### config.mk
export PLATFORM = ihp-sg13g2
export DESIGN_NAME = spi_arbiter
export DESIGN_NICKNAME = d
export VERILOG_FILES = /design/src/rtl/spi_arbiter.sv
export SDC_FILE = /design/constraint.sdc
export NUM_CORES = 1
export LEC_CHECK = 0
export ABC_AREA = 1
export BUFFER_PORTS_ARGS = -buffer_cell sg13g2_buf_2
export CORE_ASPECT_RATIO = 1.2
export CORE_MARGIN = 20
export CORE_UTILIZATION = 59
export DETAILED_ROUTE_END_ITERATION = 16
export GPL_TIMING_DRIVEN = 0
export PLACE_DENSITY_LB_ADDON = 0.15
export RECOVER_POWER = 25
export SETUP_SLACK_MARGIN = 0.15
export SLEW_MARGIN = 20
export SYNTH_ARGS = -nofsm -noshare
export SYNTH_HDL_FRONTEND = slang
export SYNTH_SLANG_ARGS = --single-unit
### constraint.sdc
create_clock -name clk -period 2.9 [get_ports clk]
set_input_delay 0.58 -clock clk [delete_from_list [all_inputs] [get_ports clk]]
set_output_delay 0.58 -clock clk [all_outputs]
set_load 0.02 [all_outputs]
### src/rtl/spi_arbiter.sv
// Shares one spi_controller between the core MMIO byte path and the CRAS word spill/fill path.
// CRAS words become 4-byte SPI RAM command + 4 data bytes, LSB first.
module spi_arbiter #(
  parameter logic [7:0]  READ_CMD  = 8'h03,
  parameter logic [7:0]  WRITE_CMD = 8'h02,
  parameter int unsigned IDLE_CYC  = 2
) (
  input  logic        clk,
  input  logic        Rst,
  input  logic        m_spi_wr,
  input  logic        m_spi_rd,
  input  logic [7:0]  m_spi_din,
  input  logic        m_spi_ignore_response,
  output logic [7:0]  m_spi_dout,
  output logic        m_data_avail,
  output logic        m_buffer_empty,
  output logic        m_buffer_full,
  output logic        m_blocked,
  input  logic        ras_rd,
  input  logic        ras_wr,
  input  logic [31:0] ras_addr,
  input  logic [31:0] ras_din,
  output logic [31:0] ras_dout,
  output logic        ras_rdy,
  output logic        spi_wr,
  output logic        spi_rd,
  output logic [7:0]  spi_din,
  output logic        spi_ignore_response,
  input  logic [7:0]  spi_dout,
  input  logic        spi_data_avail,
  input  logic        spi_buffer_empty,
  input  logic        spi_buffer_full,
  output logic        ras_busy
);

  localparam int unsigned IdleW = (IDLE_CYC > 1) ? $clog2(IDLE_CYC) : 1;

  typedef enum logic [2:0] {StIdle, StCore, StCmd, StData, StDrain, StDone} state_e;

  state_e           r_state;
  logic [2:0]       r_cnt;
  logic [IdleW-1:0] r_idle;
  logic [23:0]      r_addr;
  logic [31:0]      r_din;
  logic             r_is_wr;
  logic [23:0]      r_rbuf;
  logic [31:0]      r_ras_dout;

  logic       w_core_stb, w_ras_req, w_spi_quiet, w_grant, w_core_own;
  logic       w_push, w_pop, w_last;
  logic [7:0] w_tx_byte;
  logic       w_unused_addr;

  assign w_unused_addr = ^ras_addr[31:24];  // SPI RAM uses 24-bit addressing

  assign w_core_stb  = m_spi_wr | m_spi_rd;
  assign w_ras_req   = ras_rd | ras_wr;
  assign w_spi_quiet = spi_buffer_empty & ~spi_data_avail;
  assign w_grant     = (r_state == StIdle) & w_ras_req & w_spi_quiet;
  assign w_core_own  = ((r_state == StIdle) & ~w_grant) | (r_state == StCore);
  assign w_push      = ((r_state == StCmd) | (r_state == StData)) & ~spi_buffer_full & ~Rst;
  assign w_pop       = (r_state == StDrain) & ~r_is_wr & spi_data_avail & ~Rst;
  assign w_last      = (r_cnt == 3'd3);

  assign m_spi_dout = spi_dout;
  assign ras_dout   = r_ras_dout;
  assign ras_rdy    = ~Rst & (r_state == StDone);
  assign ras_busy   = ~Rst & ~((r_state == StIdle) | (r_state == StCore));

  always_comb begin
    w_tx_byte = 8'h00;
    if (r_state == StCmd) begin
      case (r_cnt)
        3'd0:    w_tx_byte = r_is_wr ? WRITE_CMD : READ_CMD;
        3'd1:    w_tx_byte = r_addr[23:16];
        3'd2:    w_tx_byte = r_addr[15:8];
        default: w_tx_byte = r_addr[7:0];
      endcase
    end else if ((r_state == StData) && r_is_wr) begin
      case (r_cnt)
        3'd0:    w_tx_byte = r_din[7:0];
        3'd1:    w_tx_byte = r_din[15:8];
        3'd2:    w_tx_byte = r_din[23:16];
        default: w_tx_byte = r_din[31:24];
      endcase
    end
  end

  always_comb begin
    spi_wr              = 1'b0;
    spi_rd              = 1'b0;
    spi_din             = 8'h00;
    spi_ignore_response = 1'b1;
    m_buffer_full       = 1'b1;
    m_buffer_empty      = 1'b0;
    m_data_avail        = 1'b0;
    m_blocked           = 1'b0;
    if (w_core_own) begin
      spi_wr              = m_spi_wr & ~Rst;
      spi_rd              = m_spi_rd & ~Rst;
      spi_din             = m_spi_din;
      spi_ignore_response = m_spi_ignore_response;
      m_buffer_full       = spi_buffer_full;
      m_buffer_empty      = spi_buffer_empty;
      m_data_avail        = spi_data_avail;
    end else begin
      spi_wr              = w_push;
      spi_rd              = w_pop;
      spi_din             = w_tx_byte;
      spi_ignore_response = ~((r_state == StData) & ~r_is_wr);
      m_blocked           = w_core_stb & ~Rst;
    end
  end

  always_ff @(posedge clk) begin
    if (Rst) begin
      r_state    <= StIdle;
      r_cnt      <= 3'd0;
      r_idle     <= '0;
      r_addr     <= '0;
      r_din      <= '0;
      r_is_wr    <= 1'b0;
      r_rbuf     <= '0;
      r_ras_dout <= '0;
    end else begin
      case (r_state)
        StIdle: begin
          if (w_grant) begin
            r_state <= StCmd;
            r_addr  <= ras_addr[23:0];
            r_din   <= ras_din;
            r_is_wr <= ras_wr;
            r_cnt   <= 3'd0;
          end else if (w_core_stb) begin
            r_state <= StCore;
            r_idle  <= '0;
          end
        end
        StCore: begin
          // Ownership returns only after the controller has been quiet for IDLE_CYC cycles
          if (w_core_stb || !w_spi_quiet) begin
            r_idle <= '0;
          end else if (r_idle == IdleW'(IDLE_CYC - 1)) begin
            r_idle  <= '0;
            r_state <= StIdle;
          end else begin
            r_idle <= r_idle + IdleW'(1);
          end
        end
        StCmd, StData: begin
          if (w_push) begin
            if (w_last) begin
              r_cnt   <= 3'd0;
              r_state <= (r_state == StCmd) ? StData : StDrain;
            end else begin
              r_cnt <= r_cnt + 3'd1;
            end
          end
        end
        StDrain: begin
          if (r_is_wr) begin
            if (spi_buffer_empty) r_state <= StDone;
          end else if (w_pop) begin
            r_rbuf <= {spi_dout, r_rbuf[23:8]};
            if (w_last) begin
              r_cnt      <= 3'd0;
              r_ras_dout <= {spi_dout, r_rbuf};
              r_state    <= StDone;
            end else begin
              r_cnt <= r_cnt + 3'd1;
            end
          end
        end
        StDone:  r_state <= StIdle;
        default: r_state <= StIdle;
      endcase
    end
  end

endmodule

==> results.cfg, run 1 <==
[yosys]
ys_seq_elements = 120
ys_warn_count = 1
synthCells = 670
yosysUniqueCellTypes = 26
yosys-top-cells-area = dfrbpq_1 55%, o21ai_1 11%, a21oi_1 7.8%
syn_area_um2 = 10700
synth_area_leader_cell = dfrbpq_1
ys_seq_area_share_pct = 55.1
synth_top_area_share_pct = 55.1
syn_area_per_cell_um2 = 15.9

[critical_path]
crit_arrival_ns = 1.93
crit_buf_inv = 5
crit_path_start_kind = register
path_delay_family = buffers and inverters
path_cells = nor2_1 > nand2_1 > nor2_1 > nand2_2 > dlygate4sd2_1 > buf_1 > buf_1 > buf_1 > o21ai_1 > buf_2
crit_top_cell = buf_1
cp.required_ns = 2.32
worst_r2r_path_depth = 13
rrSetupSlack_ns = 1.03
crit_path_max_incr_delay_ns = 0.22
cpMaxStageDelayCell = dlygate4sd2_1
setup.worst_path.start = r_state[1]
regToRegStartpoint = r_state[1]
critPathCaptureType = output port
r2r_end = ras_dout[28]
critPathKind = reg2out
cp_max_fo = 8

[clock_tree]
clkLatencyLatePin_ns = 0.36
cts_hold_buf = 0
htreeDepth = 5
cts_buffers = 49
clock-sinks = 120
clkTransAtPathRegs_ns = 0.02
post_cts_resized = 0
cts_tree = done
cts_root_buf = buf_8
cts_setup_buffers = 0
clockBufferDepth = 3

[floorplanning]
die-area_um2 = 30500
start_util_pct = 60.7
die_w_um = 163
rows = 38
die_h_um = 187
io_pins = 147
taps = 0
core-area_um2 = 17600

[finish]
layout_commonest_cell = o21ai_1
final_nets = 1108
diodes = 0
syn_to_final_growth_pct = 36.2
final_cell_mix = 124 x o21ai_1, 120 x dfrbpq_1, 120 x tiehi, 110 x buf_2, 106 x inv_1
drive_gt1_share_pct = 18.6

[detailed_routing]
first_pass_iters = 5
drt-total-wl_um = 26800
vias_per_cell = 5.70
wire_per_inst_um = 26.2
drtAntennaViolNets = 0
vias = 5841
drc_errors = 0
drt_iter0_drc = 389

[worst_hold_path]
hold_path_end = ras_dout[24]
hp-start = ras_dout[24]
holdPathStages = 2
min_path_type = reg2reg

[sta]
drv_fanout = 1
post-route-period-util_pct = 86.6
hold_violations = 0
rsz0062_at_grt = false
fin_ws_ns = 0.388
min_period_ns = 2.51
clock.fmax_mhz = 398
setup_viol = 0
maxSlewViolCount = 0
worst_clock_skew_ns = 0.00820
timing.hold.ws_ns = 0.290
worst_slew_pin_slew_ns = 0.328
maxSlewHeadroom_pct = 86.9
tns_ns = 0

[status]
status = complete, but fails checks
failed_checks = max-fanout violations

[pwr]
ir_drop_mv = 7.00
powerDensity_nw_per_um2 = 387
p_leak_nw = 304

[place]
place_hpwl_um = 20500
io_buffers = 137
preCtsSetupSlack_ns = 0.626
gp_congestion = 0.568

[run]
max-cap-violations = 0

[grt]
grt-ovfl-total = 0
antenna_found_initial = 0
grt_pass1_vias = 5855
grt.total_usage_pct = 11.9
grt_pass1_wl_um = 41200
grt_max_degree = 17
[power breakdown]
| group | internal, W | switching (W) |
|---|---|---|
| Clock | 0.00164 | 0.000657 |
| Combinational | 0.000301 | 0.000486 |
| Sequential | 0.00248 | 0.0000701 |
[Yosys cell counts (all sizes together)]
| cell | instances |
|---|---|
| nor2 | 23 |
| a22oi | 23 |
| nand2 | 70 |
| a21oi | 92 |
| o21ai | 124 |
| dfrbpq | 120 |
| tiehi | 1 |
| a21o | 12 |
| inv | 101 |
| nand4 | 2 |
| nor4 | 1 |
| nor2b | 7 |
| nand3 | 28 |
| nand2b | 2 |
| nand3b | 1 |
| nor3 | 8 |
| buf | 55 |
[cell families after synthesis]
| logic type | after synthesis | share of synthesized area (%) |
|---|---|---|
| AO/OA/AOI/OAI | 251 | 22.1 |
| buffers and inverters | 156 | 11.7 |
| flip-flops | 120 | 55.1 |
| other | 1 | 0.0680 |
| AND/OR/NAND/NOR | 142 | 11.0 |
[metal layers]
layer	routed length [um]	share of wire, %	global-route usage (%)
Metal2	14800	55	32.6
Metal3	10200	38	16.0
Metal4	1700	6.3	0.848
Metal5	100	0.37	0.117
[worst max-delay path by stage]
| stage | end | slack (ns) | depth (start not counted) |
|---|---|---|---|
| floorplan | m_blocked | 1.04 | 7 |
| global placement | spi_din[0] | 0.78 | 10 |
| detailed placement | spi_din[3] | 0.63 | 11 |
| CTS | spi_din[1] | 0.54 | 8 |
| global route | spi_rd | 0.26 | 10 |
| finish | spi_rd | 0.39 | 10 |
[area by class of cell]
class | count | area (um^2)
sequential | 120 | 5880
multi-input combinational | 393 | 3520
fill | 670 | 3040
clock buffer | 49 | 1500
timing repair buffer | 178 | 1480
tie | 120 | 871
buffer | 55 | 679
inverter | 101 | 566
clock inverter | 8 | 43.5
[worst register-to-register path, stage by stage (launching register included)]
cell and delay [ns]:
dfrbpq_1 0.21, nor2_1 0.13, nand2_1 0.14, nor2_1 0.13, nand2_2 0.06, dlygate4sd2_1 0.22, buf_1 0.16, nor2_2 0.10
buf_8 0.11, inv_8 0.04, buf_16 0.07, buf_1 0.15, o21ai_1 0.15, a21oi_1 0.06
[stage by stage]
step                      cells  total power [W]  cell area, um^2  util, %
final                      1024          0.00563            14500     82.7
after global routing       1024          0.00581            14500     82.7
after CTS                  1024          0.00564            14600     83.2
after detailed placement    967          0.00334            13100     74.4
after global placement      926          0.00328            12800     72.7
after floorplan             789          0.00305            11500        -
[flip-flops by register name, summed over array words and instances (netlist names)]
register	flops
r_idle	1
r_rbuf	24
r_is_wr	1
ras_dout	32
r_state	3
r_cnt	3
r_addr	24
r_din	32
(Power assumes the default switching activity.)
==> inputs of run 2 (changes only) <==
BUFFER_PORTS_ARGS = not set   (was -buffer_cell sg13g2_buf_2)
CORE_UTILIZATION = 67   (was 59)
DONT_BUFFER_PORTS = 1   (was not set)
==> results.cfg, run 2 (same netlist as run 1, synthesis figures left out) <==
[status]
status = complete, but fails checks
failed_checks = max-fanout violations

[grt]
antenna_found_initial = 0
grt_pass1_vias = 5273
grt_pass1_wl_um = 38200
grt-ovfl-total = 0
grt.total_usage_pct = 12.5
grt_max_degree = 17

[detailed_routing]
drtAntennaViolNets = 0
vias_per_cell = 6.15
wire_per_inst_um = 28.7
wl_metal3_um = 9750
drt-total-wl_um = 25400
vias = 5455
drt-metal2-wl_um = 13700
first_pass_iters = 5
drc_errors = 0
drt_iter0_drc = 502
routed-wl-metal4_um = 1980

[floorplanning]
die_w_um = 155
die_h_um = 178
core-area_um2 = 15200
rows = 35
start_util_pct = 70.3
die-area_um2 = 27700
taps = 0
io_pins = 147

[finish]
final_cell_mix = 124 x o21ai_1, 120 x dfrbpq_1, 120 x tiehi, 106 x inv_1, 92 x a21oi_1
fin_cells = 887
stdcell_area_um2 = 12700
final_nets = 971
syn_to_final_growth_pct = 19.2
drive_gt1_share_pct = 10.1
layout_commonest_cell = o21ai_1
diodes = 0
fillers = 548

[clock_tree]
clock-sinks = 120
post_cts_resized = 0
cts_root_buf = buf_4
cts_hold_buf = 0
clockBufferDepth = 3
cts_buffers = 49
clkLatencyLatePin_ns = 0.42
cts_setup_buffers = 0
clkTransAtPathRegs_ns = 0.04
htreeDepth = 5
cts_tree = done

[pwr]
ir_drop_mv = 8.12
p_int_w = 0.00353
p_leak_nw = 237
seqPwrFrac_pct = 55.7
clock_power_share_pct = 29.0
powerDensity_nw_per_um2 = 359
pwr-share-comb_pct = 15.3
power.switching_w = 0.00103
p_total_w = 0.00456
p_sw_share_pct = 22.5

[critical_path]
regToRegStartpoint = r_state[2]
cp_max_fo = 8
cpMaxStageDelayCell = nor2_1
critPathCaptureType = output port
setup.worst_path.start = r_state[2]
crit_arrival_ns = 1.81
crit_path_start_kind = register
critPathKind = reg2out
path_cells = buf_8 > nor2_1 > nand2_1 > a21oi_1 > nor2_1 > inv_2 > buf_8 > buf_1 > nand2_1 > nand3_1
crit_path_max_incr_delay_ns = 0.26
cp.required_ns = 2.32

[place]
dp.cells = 830
place_hpwl_um = 19800
io_buffers = 0
gp_congestion = 0.554
post_dp_cell_area_um2 = 11800

[sta]
setup_viol = 0
rsz0062_at_grt = false
worst_slew_pin_slew_ns = 0.470
maxSlewHeadroom_pct = 81.2
maxSlewViolCount = 0
drv_fanout = 1
clock.fmax_mhz = 418
tns_ns = 0
min_period_ns = 2.39
post-route-period-util_pct = 82.5
worst_clock_skew_ns = 0.00828
hold_violations = 0

[worst_hold_path]
min_path_type = in2reg
hp-start = ras_addr[14]

[run]
max-cap-violations = 0
==> run 2: cell types whose count changed in the layout (fill, tap and decap cells not counted), sizes merged <==
cell         before  now
buf             281  145
dlygate4sd2       1    0
==> run 2: metal layers <==
layer	GRT usage (%)	vias up	share of wire, %
Metal1	-	2627	-
Metal2	35.3	2516	54
Metal3	16.4	310	38
Metal4	0.840	2	7.8
Metal5	0	-	0.039
==> run 2: through the flow <==
| step | util (%) | setup WS [ns] | hold WS [ns] |
|---|---|---|---|
| after global placement | 76.0 | 0.869 | 0.280 |
| final | 83.8 | 0.507 | 0.250 |
| after floorplan | - | 1.04 | 0.266 |
| after CTS | 83.9 | 0.547 | 0.240 |
| after detailed placement | 78.0 | 0.695 | 0.284 |
| after global routing | 83.8 | 0.324 | 0.209 |
==> run 2: worst paths after layout <==
path	slack [ns]	end	depth (start not counted)
worst max-delay path	0.51	spi_din[5]	10
worst min-delay path	0.25	r_addr[14]	2
worst max register to register	1.32	r_din[20]	10
worst min register to register	0.29	ras_dout[2]	2
==> run 2: final cells by class <==
type                            instances  area, um^2  share of cell area [%]
Buffer                                 55         680                    5.35
Clock inverter                          8        43.5                   0.342
Timing Repair Buffer                   41         298                    2.34
Sequential cell                       120        5880                    46.2
Inverter                              101         566                    4.45
Clock buffer                           49         856                    6.73
Multi-Input combinational cell        393        3530                    27.7
Tie cell                              120         871                    6.84
==> run 2: power groups by stage <==
stage	logic [W]	clock network (W)	registers, W
after floorplan	0.000511	0	0.00254
after global placement	0.000631	0	0.00256
after detailed placement	0.000683	0	0.00256
after CTS	0.000692	0.00132	0.00254
after global routing	0.000766	0.00141	0.00255
final	0.000697	0.00132	0.00254
==> run 2: critical path: cells and delay by family, from the launching register on <==
| family | cells | cell delay [ns] |
|---|---|---|
| AOI/OAI and AO/OA | 1 | 0.08 |
| buffers and inverters | 4 | 0.42 |
| DFF | 1 | 0.19 |
| and+or+nand+nor | 5 | 0.71 |
==> inputs of run 3 (changes only) <==
CORE_UTILIZATION = 62   (was 67)
clock period = 2.3 ns   (was 2.9 ns; I/O delays follow)
==> results.cfg, run 3 (same netlist as run 1, synthesis figures left out) <==
[floorplanning]
taps = 0
rows = 37
io_pins = 147
die_h_um = 184
core-area_um2 = 16700
start_util_pct = 63.9
die_w_um = 160
die-area_um2 = 29400

[worst_hold_path]
min_path_type = in2reg

[pwr]
p_total_w = 0.00704
clock_power_share_pct = 41.0
p_leak_nw = 303
p_sw_share_pct = 21.7
seqPwrFrac_pct = 45.7
p_int_w = 0.00551
ir_drop_mv = 8.31
power.switching_w = 0.00153
powerDensity_nw_per_um2 = 522
pwr-share-comb_pct = 13.3

[critical_path]
cp_max_fo = 8
cpMaxStageDelayCell = nand3_1
crit_path_max_incr_delay_ns = 0.24
path_cells = inv_1 > nand2_1 > a21oi_2 > nor2_2 > inv_2 > buf_8 > buf_1 > nand2_1 > nand3_1
crit_buf_inv = 4
critPathCaptureType = output port
cp.required_ns = 1.84
crit_arrival_ns = 1.66
path_delay_family = simple AND/OR/NAND/NOR gates
critPathKind = reg2out
crit_path_start_kind = register
crit_top_cell = nand2_1

[grt]
antenna_found_initial = 0
grt-ovfl-total = 0
grt_pass1_wl_um = 39400
grt_max_degree = 17
grt_pass1_vias = 5364
grt.total_usage_pct = 12.1

[clock_tree]
clock-sinks = 120
cts_buffers = 49
cts_hold_buf = 0
clockBufferDepth = 3
cts_tree = done
clkLatencyLatePin_ns = 0.37
clkTransAtPathRegs_ns = 0.02
cts_root_buf = buf_8
htreeDepth = 5

[status]
failed_checks = max-fanout violations
status = complete, but fails checks

[sta]
maxSlewViolCount = 0
min_period_ns = 2.12
drv_fanout = 1
fin_ws_ns = 0.183
maxSlewHeadroom_pct = 81.2
worst_slew_pin_slew_ns = 0.471
clock.fmax_mhz = 472
setup_viol = 0
rsz0062_at_grt = true
tns_ns = 0
hold_violations = 0
post-route-period-util_pct = 92.0
worst_clock_skew_ns = 0.0102

[finish]
multiInputGateArea_um2 = 3560
diodes = 0
final-seq-area_um2 = 5880
final_cell_mix = 124 x o21ai_1, 120 x dfrbpq_1, 120 x tiehi, 105 x inv_1, 91 x a21oi_1
layout_commonest_cell = o21ai_1
stdcell_area_um2 = 13500
final_nets = 980
drive_gt1_share_pct = 11.2
fillers = 659
syn_to_final_growth_pct = 26.2

[detailed_routing]
first_pass_iters = 4
vias = 5474
drt-total-wl_um = 26200
vias_per_cell = 6.11
drtAntennaViolNets = 0
drc_errors = 0
drt_iter0_drc = 475
wire_per_inst_um = 29.3

[place]
io_buffers = 0
preCtsSetupSlack_ns = 0.318
gp_congestion = 0.571
place_hpwl_um = 20100
post_dp_cell_area_um2 = 11800

[run]
max-cap-violations = 0
==> run 3: changes by cell type in the layout (fill, tap and decap cells not counted), moves of 3 or more <==
cell,previous run,this run
buf_1,67,73
buf_2,6,9
buf_16,1,17
buf_8,24,41
buf_4,47,14
==> run 3: layout make-up <==
cell class | count | area share (%)
Clock buffer | 49 | 11.2
Clock inverter | 8 | 0.323
Inverter | 101 | 4.22
Tie cell | 120 | 6.46
Timing Repair Buffer | 50 | 2.73
Multi-Input combinational cell | 393 | 26.4
Buffer | 55 | 5.05
Sequential cell | 120 | 43.6
==> run 3: stage by stage <==
| stage | utilization, % | instances | hold slack (ns) |
|---|---|---|---|
| finish | 80.6 | 896 | 0.194 |
| detailed placement | 70.8 | 830 | 0.287 |
| global route | 80.6 | 896 | 0.168 |
| floorplan | - | 789 | 0.266 |
| CTS | 80.3 | 891 | 0.184 |
| global placement | 69.0 | 789 | 0.283 |
==> run 3: worst register-to-register path, delay by kind of cell (launching register included) <==
kind / cells / stage delay [ns]
AO/OA/AOI/OAI: 1 / 0.13
AND/OR/NAND/NOR: 3 / 0.32
buffers and inverters: 6 / 0.86
flip-flops: 1 / 0.18
==> run 3: what timing repair did <==
item                       4_1_cts  5_1_grt
pin swaps                        2        7
gates cloned                     0        0
setup endpoints to repair        8       10
setup buffers                    4        5
gates resized for setup          2        5
==> run 3: power groups by stage <==
stage	registers, W	logic, W	clock network (W)
after floorplan	0.00320	0.000644	0
after global placement	0.00323	0.000807	0
after detailed placement	0.00323	0.000869	0
after CTS	0.00322	0.000900	0.00288
after global routing	0.00323	0.00102	0.00301
final	0.00322	0.000935	0.00289
==> run 3: worst paths after layout <==
path	cells past startpoint	startpoint	to	slack, ns
max reg2reg	10	r_state[2]	r_addr[18]	0.68
min reg2reg	2	r_rbuf[6]	r_rbuf[6]	0.30
max	9	r_state[0]	spi_din[6]	0.18
min	2	spi_dout[4]	r_rbuf[20]	0.19
==> run 3: layer usage <==
layer / part of all wire (%) / routed length [um] / GRT usage [%] / vias up
Metal5: 0.027 / 7 / 0 / -
Metal4: 6.8 / 1780 / 0.265 / 2
Metal3: 39 / 10200 / 16.3 / 261
Metal2: 54 / 14300 / 34.3 / 2563
Metal1: - / - / - / 2648
